[src/rtl/pcpu_intr_pkg.sv]
// Shared definitions for the pipelined CPU interrupt sequencer: state encoding,
// default vector layout and status register bit positions.
package pcpu_intr_pkg;

    typedef enum logic [1:0] {
        ST_IDLE    = 2'd0,
        ST_SERVICE = 2'd1,
        ST_HOLDOFF = 2'd2
    } intr_state_t;

    localparam logic [31:0] DEF_HANDLER_BASE = 32'h0000_0040;
    localparam int          DEF_VEC_STRIDE   = 8;

    localparam int STATUS_GIE_BIT  = 0;
    localparam int STATUS_MASK_LSB = 1;

    // Handler vector address, wrapping modulo 2^32.
    function automatic logic [31:0] vec_addr(input logic [31:0] base, input int stride,
                                             input int idx);
        return base + (32'(idx) * 32'(stride));
    endfunction

endpackage

[src/rtl/intr_prio_enc.sv]
// Lowest-index-first priority encoder over the eligible interrupt vector.
module intr_prio_enc #(
    parameter int N    = 4,
    parameter int ID_W = (N > 1) ? $clog2(N) : 1
) (
    input  logic [N-1:0]    req,
    output logic [ID_W-1:0] id,
    output logic            valid
);

    // Scan from the top down so the lowest set index is the last write.
    always_comb begin
        id    = '0;
        valid = 1'b0;
        for (int i = N - 1; i >= 0; i--) begin
            if (req[i]) begin
                id    = ID_W'(i);
                valid = 1'b1;
            end
        end
    end

endmodule

[src/rtl/pipe_intr_sequencer.sv]
// Interrupt entry/exit sequencer: captures IRQ edges, takes the highest priority
// request at a safe point in ID, and handles eret return plus a hold-off window.
module pipe_intr_sequencer
    import pcpu_intr_pkg::*;
#(
    parameter int          NUM_IRQ      = 4,
    parameter logic [31:0] HANDLER_BASE = DEF_HANDLER_BASE,
    parameter int          VEC_STRIDE   = DEF_VEC_STRIDE,
    parameter int          HOLD_CYCLES  = 2
) (
    input  logic               clk,
    input  logic               rst,
    input  logic [NUM_IRQ-1:0] irq,
    input  logic               status_we,
    input  logic [NUM_IRQ:0]   status_wdata,
    input  logic               eret,
    input  logic               id_ctrl_busy,
    input  logic               pipe_stall,
    input  logic [31:0]        id_pc,
    output logic               flush_if_id,
    output logic               flush_id_ex,
    output logic               pc_sel,
    output logic [31:0]        pc_target,
    output logic [NUM_IRQ-1:0] irq_ack,
    output logic [31:0]        epc,
    output logic [NUM_IRQ:0]   status,
    output logic               in_service,
    output logic [1:0]         state_dbg
);

    localparam int ID_W = (NUM_IRQ > 1) ? $clog2(NUM_IRQ) : 1;

    intr_state_t        state, state_nxt;
    logic [NUM_IRQ-1:0] irq_q;
    logic [NUM_IRQ-1:0] pending;
    logic [NUM_IRQ-1:0] mask;
    logic               gie;
    logic [3:0]         cnt;
    logic [ID_W-1:0]    id;
    logic               id_valid;
    logic               take;
    logic               do_ret;

    intr_prio_enc #(.N(NUM_IRQ), .ID_W(ID_W)) u_prio (
        .req   (pending & mask),
        .id    (id),
        .valid (id_valid)
    );

    always_comb begin
        state_nxt   = state;
        take        = 1'b0;
        do_ret      = 1'b0;
        flush_if_id = 1'b0;
        flush_id_ex = 1'b0;
        pc_sel      = 1'b0;
        pc_target   = '0;
        irq_ack     = '0;
        case (state)
            ST_IDLE: begin
                if (gie && id_valid && !id_ctrl_busy && !pipe_stall) begin
                    take        = 1'b1;
                    flush_if_id = 1'b1;
                    flush_id_ex = 1'b1;
                    pc_sel      = 1'b1;
                    pc_target   = vec_addr(HANDLER_BASE, VEC_STRIDE, int'(id));
                    irq_ack     = NUM_IRQ'(1) << id;
                    state_nxt   = ST_SERVICE;
                end
            end
            ST_SERVICE: begin
                // Only ID/EX survives: eret itself is the instruction leaving ID.
                if (eret && !pipe_stall) begin
                    do_ret      = 1'b1;
                    flush_if_id = 1'b1;
                    pc_sel      = 1'b1;
                    pc_target   = epc;
                    state_nxt   = ST_HOLDOFF;
                end
            end
            ST_HOLDOFF: begin
                if (cnt <= 4'd1) state_nxt = ST_IDLE;
            end
            default: state_nxt = ST_IDLE;
        endcase
    end

    always_ff @(posedge clk or posedge rst) begin
        if (rst) state <= ST_IDLE;
        else     state <= state_nxt;
    end

    // A new edge on the acked line in the same cycle keeps the bit set.
    always_ff @(posedge clk or posedge rst) begin
        if (rst) begin
            irq_q   <= '0;
            pending <= '0;
        end else begin
            irq_q   <= irq;
            pending <= (pending & ~irq_ack) | (irq & ~irq_q);
        end
    end

    always_ff @(posedge clk or posedge rst) begin
        if (rst) begin
            gie  <= 1'b0;
            mask <= '0;
            epc  <= '0;
            cnt  <= '0;
        end else begin
            if (status_we) mask <= status_wdata[NUM_IRQ:STATUS_MASK_LSB];
            if (take)                gie <= 1'b0;
            else if (do_ret)         gie <= 1'b1;
            else if (status_we)      gie <= status_wdata[STATUS_GIE_BIT];
            if (take) epc <= id_pc;
            if (do_ret)                   cnt <= 4'(HOLD_CYCLES);
            else if (state == ST_HOLDOFF) cnt <= cnt - 4'd1;
        end
    end

    assign status     = {mask, gie};
    assign in_service = (state == ST_SERVICE);
    assign state_dbg  = state;

endmodule

[config.mk]
export PLATFORM = ihp-sg13g2
export DESIGN_NAME = pipe_intr_sequencer
export DESIGN_NICKNAME = d
export VERILOG_FILES = /design/src/rtl/pcpu_intr_pkg.sv /design/src/rtl/intr_prio_enc.sv /design/src/rtl/pipe_intr_sequencer.sv
export SDC_FILE = /design/constraint.sdc
export NUM_CORES = 1
export LEC_CHECK = 0
export ABC_AREA = 1
export BUFFER_PORTS_ARGS = -buffer_cell sg13g2_buf_2
export CORE_ASPECT_RATIO = 1.4
export CORE_MARGIN = 25
export CORE_UTILIZATION = 45
export CTS_BUF_LIST = sg13g2_buf_4
export DETAILED_ROUTE_END_ITERATION = 10
export GPL_ROUTABILITY_DRIVEN = 0
export PLACE_DENSITY = 0.78
export SLEW_MARGIN = 15
export SYNTH_ARGS = -nofsm -noshare
export SYNTH_HDL_FRONTEND = slang
export SYNTH_SLANG_ARGS = --single-unit
[constraint.sdc]
create_clock -name clk -period 3.5 [get_ports clk]
set_input_delay 0 -clock clk [delete_from_list [all_inputs] [get_ports clk]]
set_output_delay 0 -clock clk [all_outputs]
set_load 0.02 [all_outputs]
==> results of run 1 <==
final timing paths:
kind | start | endpoint | slack, ns | cells after the start
worst max-delay path | gie | epc[31] | 1.82 | 11
worst max register to register | gie | epc[31] | 1.82 | 11
max in group asynchronous | rst | epc[2] | 2.90 | 4
min in group asynchronous | rst | epc[31] | 0.11 | 2
worst min-delay path | status_wdata[0] | gie | 0.03 | 3
worst min register to register | pending[0] | pending[0] | 0.30 | 2
layout make-up:
cell class                 instances  area [um2]
sequential                        51        2500
clock buffer                       9         131
clock inverter                     5        27.2
multi-input combinational        151        1300
fill                             467        3160
timing repair buffer             188        1950
inverter                          51         285
cell usage in the layout (no fill, tap or decap):
cell type | Yosys | routed
nor2_1 | 35 | 35
nand2b_1 | 6 | 6
buf_4 | 0 | 9
nand2_2 | 4 | 4
nand2_1 | 43 | 43
dlygate4sd3_1 | 0 | 40
inv_1 | 49 | 54
nor3_2 | 2 | 2
o21ai_1 | 40 | 40
nor2b_1 | 2 | 2
inv_4 | 1 | 1
nor2_2 | 2 | 2
nand3b_1 | 1 | 1
a21o_1 | 2 | 2
buf_1 | 2 | 23
buf_2 | 3 | 125
a21oi_1 | 6 | 6
inv_2 | 1 | 1
dfrbpq_1 | 51 | 51
mux2_1 | 4 | 4
nand4_1 | 1 | 1
nand3_1 | 3 | 3
per-layer routing:
| layer | vias to the layer above | wire length (um) |
|---|---|---|
| Metal5 | - | 0 |
| Metal4 | 0 | 483 |
| Metal3 | 64 | 4140 |
| Metal2 | 1080 | 7310 |
| Metal1 | 1225 | - |
worst max-delay path: stages, from the launching register on:
cell	delay [ns]
dfrbpq_1	0.22
inv_4	0.04
nor3_2	0.08
inv_1	0.05
nor3_2	0.15
buf_1	0.19
buf_1	0.18
buf_1	0.17
buf_1	0.16
buf_1	0.18
nand2_1	0.08
o21ai_1	0.04
power by group through the flow:
stage | Clock (mW) | Combinational [mW] | Sequential (mW)
4_1_cts | 0.227 | 0.659 | 1.16
3_3_place_gp | 0 | 0.621 | 1.16
6_report | 0.220 | 0.654 | 1.16
2_1_floorplan | 0 | 0.273 | 1.26
3_5_place_dp | 0 | 0.628 | 1.17
5_1_grt | 0.248 | 0.717 | 1.17
cell families after synthesis:
family	after synthesis
muxes	4
buffers and inverters	64
AOI/OAI and AO/OA	48
DFF	51
and+or+nand+nor	99
through the flow:
step,util,setup WS (ns),instances
floorplan,-,2.40,266
global placement,0.575,1.94,401
detailed placement,0.575,1.84,401
CTS,0.662,1.83,455
global route,0.662,1.63,455
finish,0.662,1.82,455
Yosys cell counts, drive strengths merged:
| master | number | area share |
|---|---|---|
| nand4 | 1 | 0.0025 |
| nand2b | 6 | 0.012 |
| o21ai | 40 | 0.083 |
| a21oi | 6 | 0.012 |
| nand3 | 3 | 0.0062 |
| nand2 | 47 | 0.082 |
| a21o | 2 | 0.0058 |
| mux2 | 4 | 0.017 |
| nor2b | 2 | 0.0042 |
| buf | 13 | 0.063 |
| nand3b | 1 | 0.0029 |
| inv | 51 | 0.065 |
| nor2 | 37 | 0.063 |
| nor3 | 2 | 0.0075 |
| dfrbpq | 51 | 0.57 |
flip-flops by register name (all words and copies together), names as in the netlist:
register,flops
cnt,4
epc,32
gie,1
irq_q,4
mask,4
pending,4
state_dbg,2
==> impl_metrics.env, run 1 <==
export IMPL_yosysWarnings=1
export IMPL_clkLatencyLatePin_ns=0.23
export IMPL_cts_buffer_depth=2
export IMPL_cts_setup_buffers=0
export IMPL_fmax_mhz=596
export IMPL_worst_ep_arrival_time_ns=1.78
export IMPL_cts_htree_levels=3
export IMPL_p_comb_frac=0.322
export IMPL_synth_compound_area_frac=0.102
export IMPL_drv_fanout=0
export IMPL_finalCritPeriodShare=0.479
export IMPL_routed_via_count=2369
export IMPL_ant_nets=0
export IMPL_die_h_um=166
export IMPL_finClkSkew_ns=0.00601
export IMPL_ys_seq_area_frac=0.573
export IMPL_synth_comb_area_leader="simple AND/OR/NAND/NOR gates"
export IMPL_clock_root_buffer="buf_4"
export IMPL_muxShareOfSynthArea=0.0166
export IMPL_worstSetupPathType="reg -> reg"
export IMPL_cts_sinks=51
export IMPL_grt_usage=0.0735
export IMPL_p_switching_mw=0.593
export IMPL_worstMarginPinSlew_ns=0.227
export IMPL_numCtsBuffers=9
export IMPL_cts_tree="built"
export IMPL_yosysUniqueCellTypes=22
export IMPL_synth_xor_area_frac=0
export IMPL_synth_avg_cell_area_um2=16.4
export IMPL_core_area_um2=9360
export IMPL_antenna_found_initial=0
export IMPL_switching_share=0.292
export IMPL_synthCells=266
export IMPL_finalSetupTns_ns=0
export IMPL_grt_pass1_vias=2390
export IMPL_ctsHoldBuffers=40
export IMPL_synth_seq_cells=51
export IMPL_die_x_um=133
export IMPL_power_density_nw_per_um2=328
export IMPL_power_total_mw=2.03
export IMPL_synthesis_nets=313
export IMPL_min_period_ns=1.68
export IMPL_drive_gt1_frac=0.316
export IMPL_power_frac_seq=0.570
export IMPL_cts_resized=0
export IMPL_n_antenna_cell=0
export IMPL_grt_max_degree=9
export IMPL_holdWs_ns=0.0344
export IMPL_use_metal4=0.00224
export IMPL_row_count=30
export IMPL_die_area_um2=22200
export IMPL_grt_pass1_wl_um=17600
export IMPL_use_metal3=0.0883
export IMPL_setup_viol=0
export IMPL_worstHoldPathType="in -> reg"
export IMPL_globalRoutemetal2Util=0.218
export IMPL_syn_to_final_growth_pct=42.2
export IMPL_grt_overflow=0
export IMPL_synth_simple_area_share=0.181
export IMPL_cp_start_kind="flop"
export IMPL_p_int_mw=1.44
export IMPL_grt_setup_unrepaired="false"
export IMPL_path_clk_slew_ns=0.05
export IMPL_route_detailed_drc=0
export IMPL_finalHoldViolations=0
export IMPL_cp_required_ns=3.60
export IMPL_nets=499
export IMPL_wire_per_inst_um=26.2
export IMPL_initial_core_util=0.466
export IMPL_crit_path_end_kind="flop"
export IMPL_status="completed"
export IMPL_place_area_um2=5390
export IMPL_slew_viol_final=0
export IMPL_power_share_clock=0.108
export IMPL_n_tap_cell=0
export IMPL_io_pin_count=126
export IMPL_placement_io_buffers=125
export IMPL_drt_iter0_markers=115
export IMPL_syn_cell_area_um2=4360
export IMPL_drv_cap=0
export IMPL_viasPerCell=5.21
export IMPL_fin_area_um2=6200
export IMPL_drt_total_wl_um=11900
export IMPL_grt_busiest_layer="Metal2"
export IMPL_ir_drop_mv=2.43
export IMPL_maxSlewHeadroom=0.909
export IMPL_post_dp_hpwl_um=9410
export IMPL_critPathMaxFanout=8
export IMPL_p_leak_nw=246
export IMPL_drtPass1Iterations=4
Power figures use the tool's default switching activity.
==> inputs of run 2 (changes only) <==
Settings changed: CORE_UTILIZATION 45 to 44, PLACE_DENSITY 0.78 to 0.79.
Clock period 3.5 ns to 1.39 ns, I/O delays scaled along.
==> run 2 against run 1 <==
Total power increased to 2.5 times the previous value. Critical endpoint is now pc_target[6]. Design area grew 2.5%. Sequential share of layout area decreased by 1.0 points.
==> impl_metrics.env, run 2 (synthesis results as in run 1) <==
export IMPL_status="completed"
export IMPL_nets=511
export IMPL_n_tap_cell=0
export IMPL_largest_reg_flops=32
export IMPL_metal2Wirelength_um=7530
export IMPL_finalSetupTns_ns=0
export IMPL_worstSetupPathType="reg -> out"
export IMPL_final_common_cell="buf_2"
export IMPL_clkLatencyLatePin_ns=0.23
export IMPL_viasPerCell=5.18
export IMPL_cts_htree_levels=3
export IMPL_worst_ep_arrival_time_ns=1.31
export IMPL_core_area_um2=9470
export IMPL_critPathMaxFanout=8
export IMPL_grt_pass1_wl_um=17800
export IMPL_placement_io_buffers=125
export IMPL_drt_total_wl_um=12200
export IMPL_power_density_nw_per_um2=814
export IMPL_worstMarginPinSlew_ns=0.250
export IMPL_ir_drop_mv=8.46
export IMPL_hp_start="status_we"
export IMPL_grt_max_degree=9
export IMPL_min_period_ns=1.31
export IMPL_worstReg2RegEnd="epc[17]"
export IMPL_wire_per_inst_um=26.2
export IMPL_crit_path_end_kind="output port"
export IMPL_syn_to_final_growth_pct=45.8
export IMPL_seqCellArea_um2=2500
export IMPL_drv_cap=0
export IMPL_largest_register="epc"
export IMPL_routed_via_count=2421
export IMPL_power_share_clock=0.108
export IMPL_cp_required_ns=1.39
export IMPL_cp_start_kind="flop"
export IMPL_crit_start="gie"
export IMPL_maxSlewHeadroom=0.900
export IMPL_finalCritPeriodShare=0.939
export IMPL_p_comb_frac=0.330
export IMPL_finalHoldViolations=0
export IMPL_initial_core_util=0.460
export IMPL_drive_gt1_frac=0.328
export IMPL_reg2regPathDepth=10
export IMPL_multi_input_area_um2=1310
export IMPL_die_h_um=168
export IMPL_power_frac_seq=0.563
export IMPL_grt_overflow=0
export IMPL_io_pin_count=126
export IMPL_switching_share=0.294
export IMPL_die_area_um2=22500
export IMPL_wl_metal3_um=4430
export IMPL_cts_tree="built"
export IMPL_grt_pass1_vias=2337
export IMPL_timing_rr_start="gie"
export IMPL_cts_sinks=51
export IMPL_p_switching_mw=1.52
export IMPL_wl_metal4_um=290
export IMPL_drv_fanout=0
export IMPL_die_x_um=134
export IMPL_cts_buffer_depth=2
export IMPL_p_leak_nw=246
export IMPL_final_cell_mix="buf_2, inv_1, dfrbpq_1"
export IMPL_row_count=30
export IMPL_fill_cells=464
export IMPL_grt_usage=0.0735
export IMPL_clock_root_buffer="buf_4"
export IMPL_drt_iter0_markers=170
export IMPL_antenna_found_initial=0
export IMPL_ant_nets=0
export IMPL_n_antenna_cell=0
export IMPL_power_total_mw=5.17
export IMPL_setup_viol=0
export IMPL_numCtsBuffers=9
export IMPL_drtPass1Iterations=4
export IMPL_post_dp_hpwl_um=9530
export IMPL_worstHoldPathType="in -> reg"
export IMPL_fmax_mhz=766
export IMPL_p_int_mw=3.65
export IMPL_finClkSkew_ns=0.00553
export IMPL_path_clk_slew_ns=0.05
export IMPL_slew_viol_final=0
export IMPL_endpoint="pc_target[6]"
export IMPL_rrSetupSlack_ns=0.10
export IMPL_route_detailed_drc=0
[run 2: changes by cell type in the layout (fill, tap and decap cells not counted)]
cell	before	now
inv_4	1	2
dlygate4sd3_1	40	41
nor2_2	2	3
buf_8	0	2
buf_2	125	129
buf_4	9	11
nor2_1	35	34
inv_2	1	0
buf_1	23	26
[run 2: what timing repair did]
| item | CTS | global route |
|---|---|---|
| gates resized for setup | 0 | 10 |
| setup buffers | 0 | 1 |
| hold buffers | 41 | 0 |
| endpoints found under the hold margin | 45 | 0 |
| endpoints found under the setup margin | 0 | 25 |
[run 2: power groups by stage]
stage	combinational, mW	sequential, mW	clock (mW)
after CTS	1.69	2.90	0.575
final	1.71	2.91	0.556
after floorplan	0.688	3.17	0
after detailed placement	1.61	2.93	0
after global placement	1.57	2.91	0
after global routing	1.86	2.95	0.637
[run 2: worst min path at each step]
stage                    end  slack (ns)  cells after the start
finish               mask[2]        0.04                      2
global route         mask[3]        0.02                      2
CTS                  mask[2]        0.03                      2
detailed placement  irq_q[0]         0.1                      1
global placement    irq_q[0]         0.1                      1
floorplan           irq_q[0]        0.03                      0
[run 2: per-stage QoR]
stage	area, um2	util	setup slack, ns	instances	hold slack, ns
6_report	6360	0.671	0.0847	467	0.0419
5_1_grt	6360	0.671	-0.0226	467	0.0249
4_1_cts	6310	0.666	0.0441	466	0.0304
3_5_place_dp	5480	0.579	0.143	411	0.0992
3_3_place_gp	5470	0.578	0.362	410	0.0979
2_1_floorplan	4360	-	0.290	266	0.0322
[run 2: critical path, cell delays in order, from the launching register on]
cell,delay [ns]
dfrbpq_1,0.22
inv_4,0.04
nor3_2,0.09
inv_1,0.06
nor3_2,0.14
buf_8,0.13
buf_4,0.10
inv_1,0.05
a21oi_1,0.10
buf_2,0.14
[run 2: metal layers]
metal	GRT usage	part of all wire	vias up
Metal5	0	0	-
Metal4	0	0.024	0
Metal3	0.0944	0.36	71
Metal2	0.212	0.61	1092
Metal1	-	-	1258
[run 2: layout make-up]
type / count / area share
Sequential cell: 51 / 0.393
Timing Repair Buffer: 200 / 0.331
Multi-Input combinational cell: 151 / 0.206
Inverter: 51 / 0.0454
Clock buffer: 9 / 0.0206
Clock inverter: 5 / 0.00428
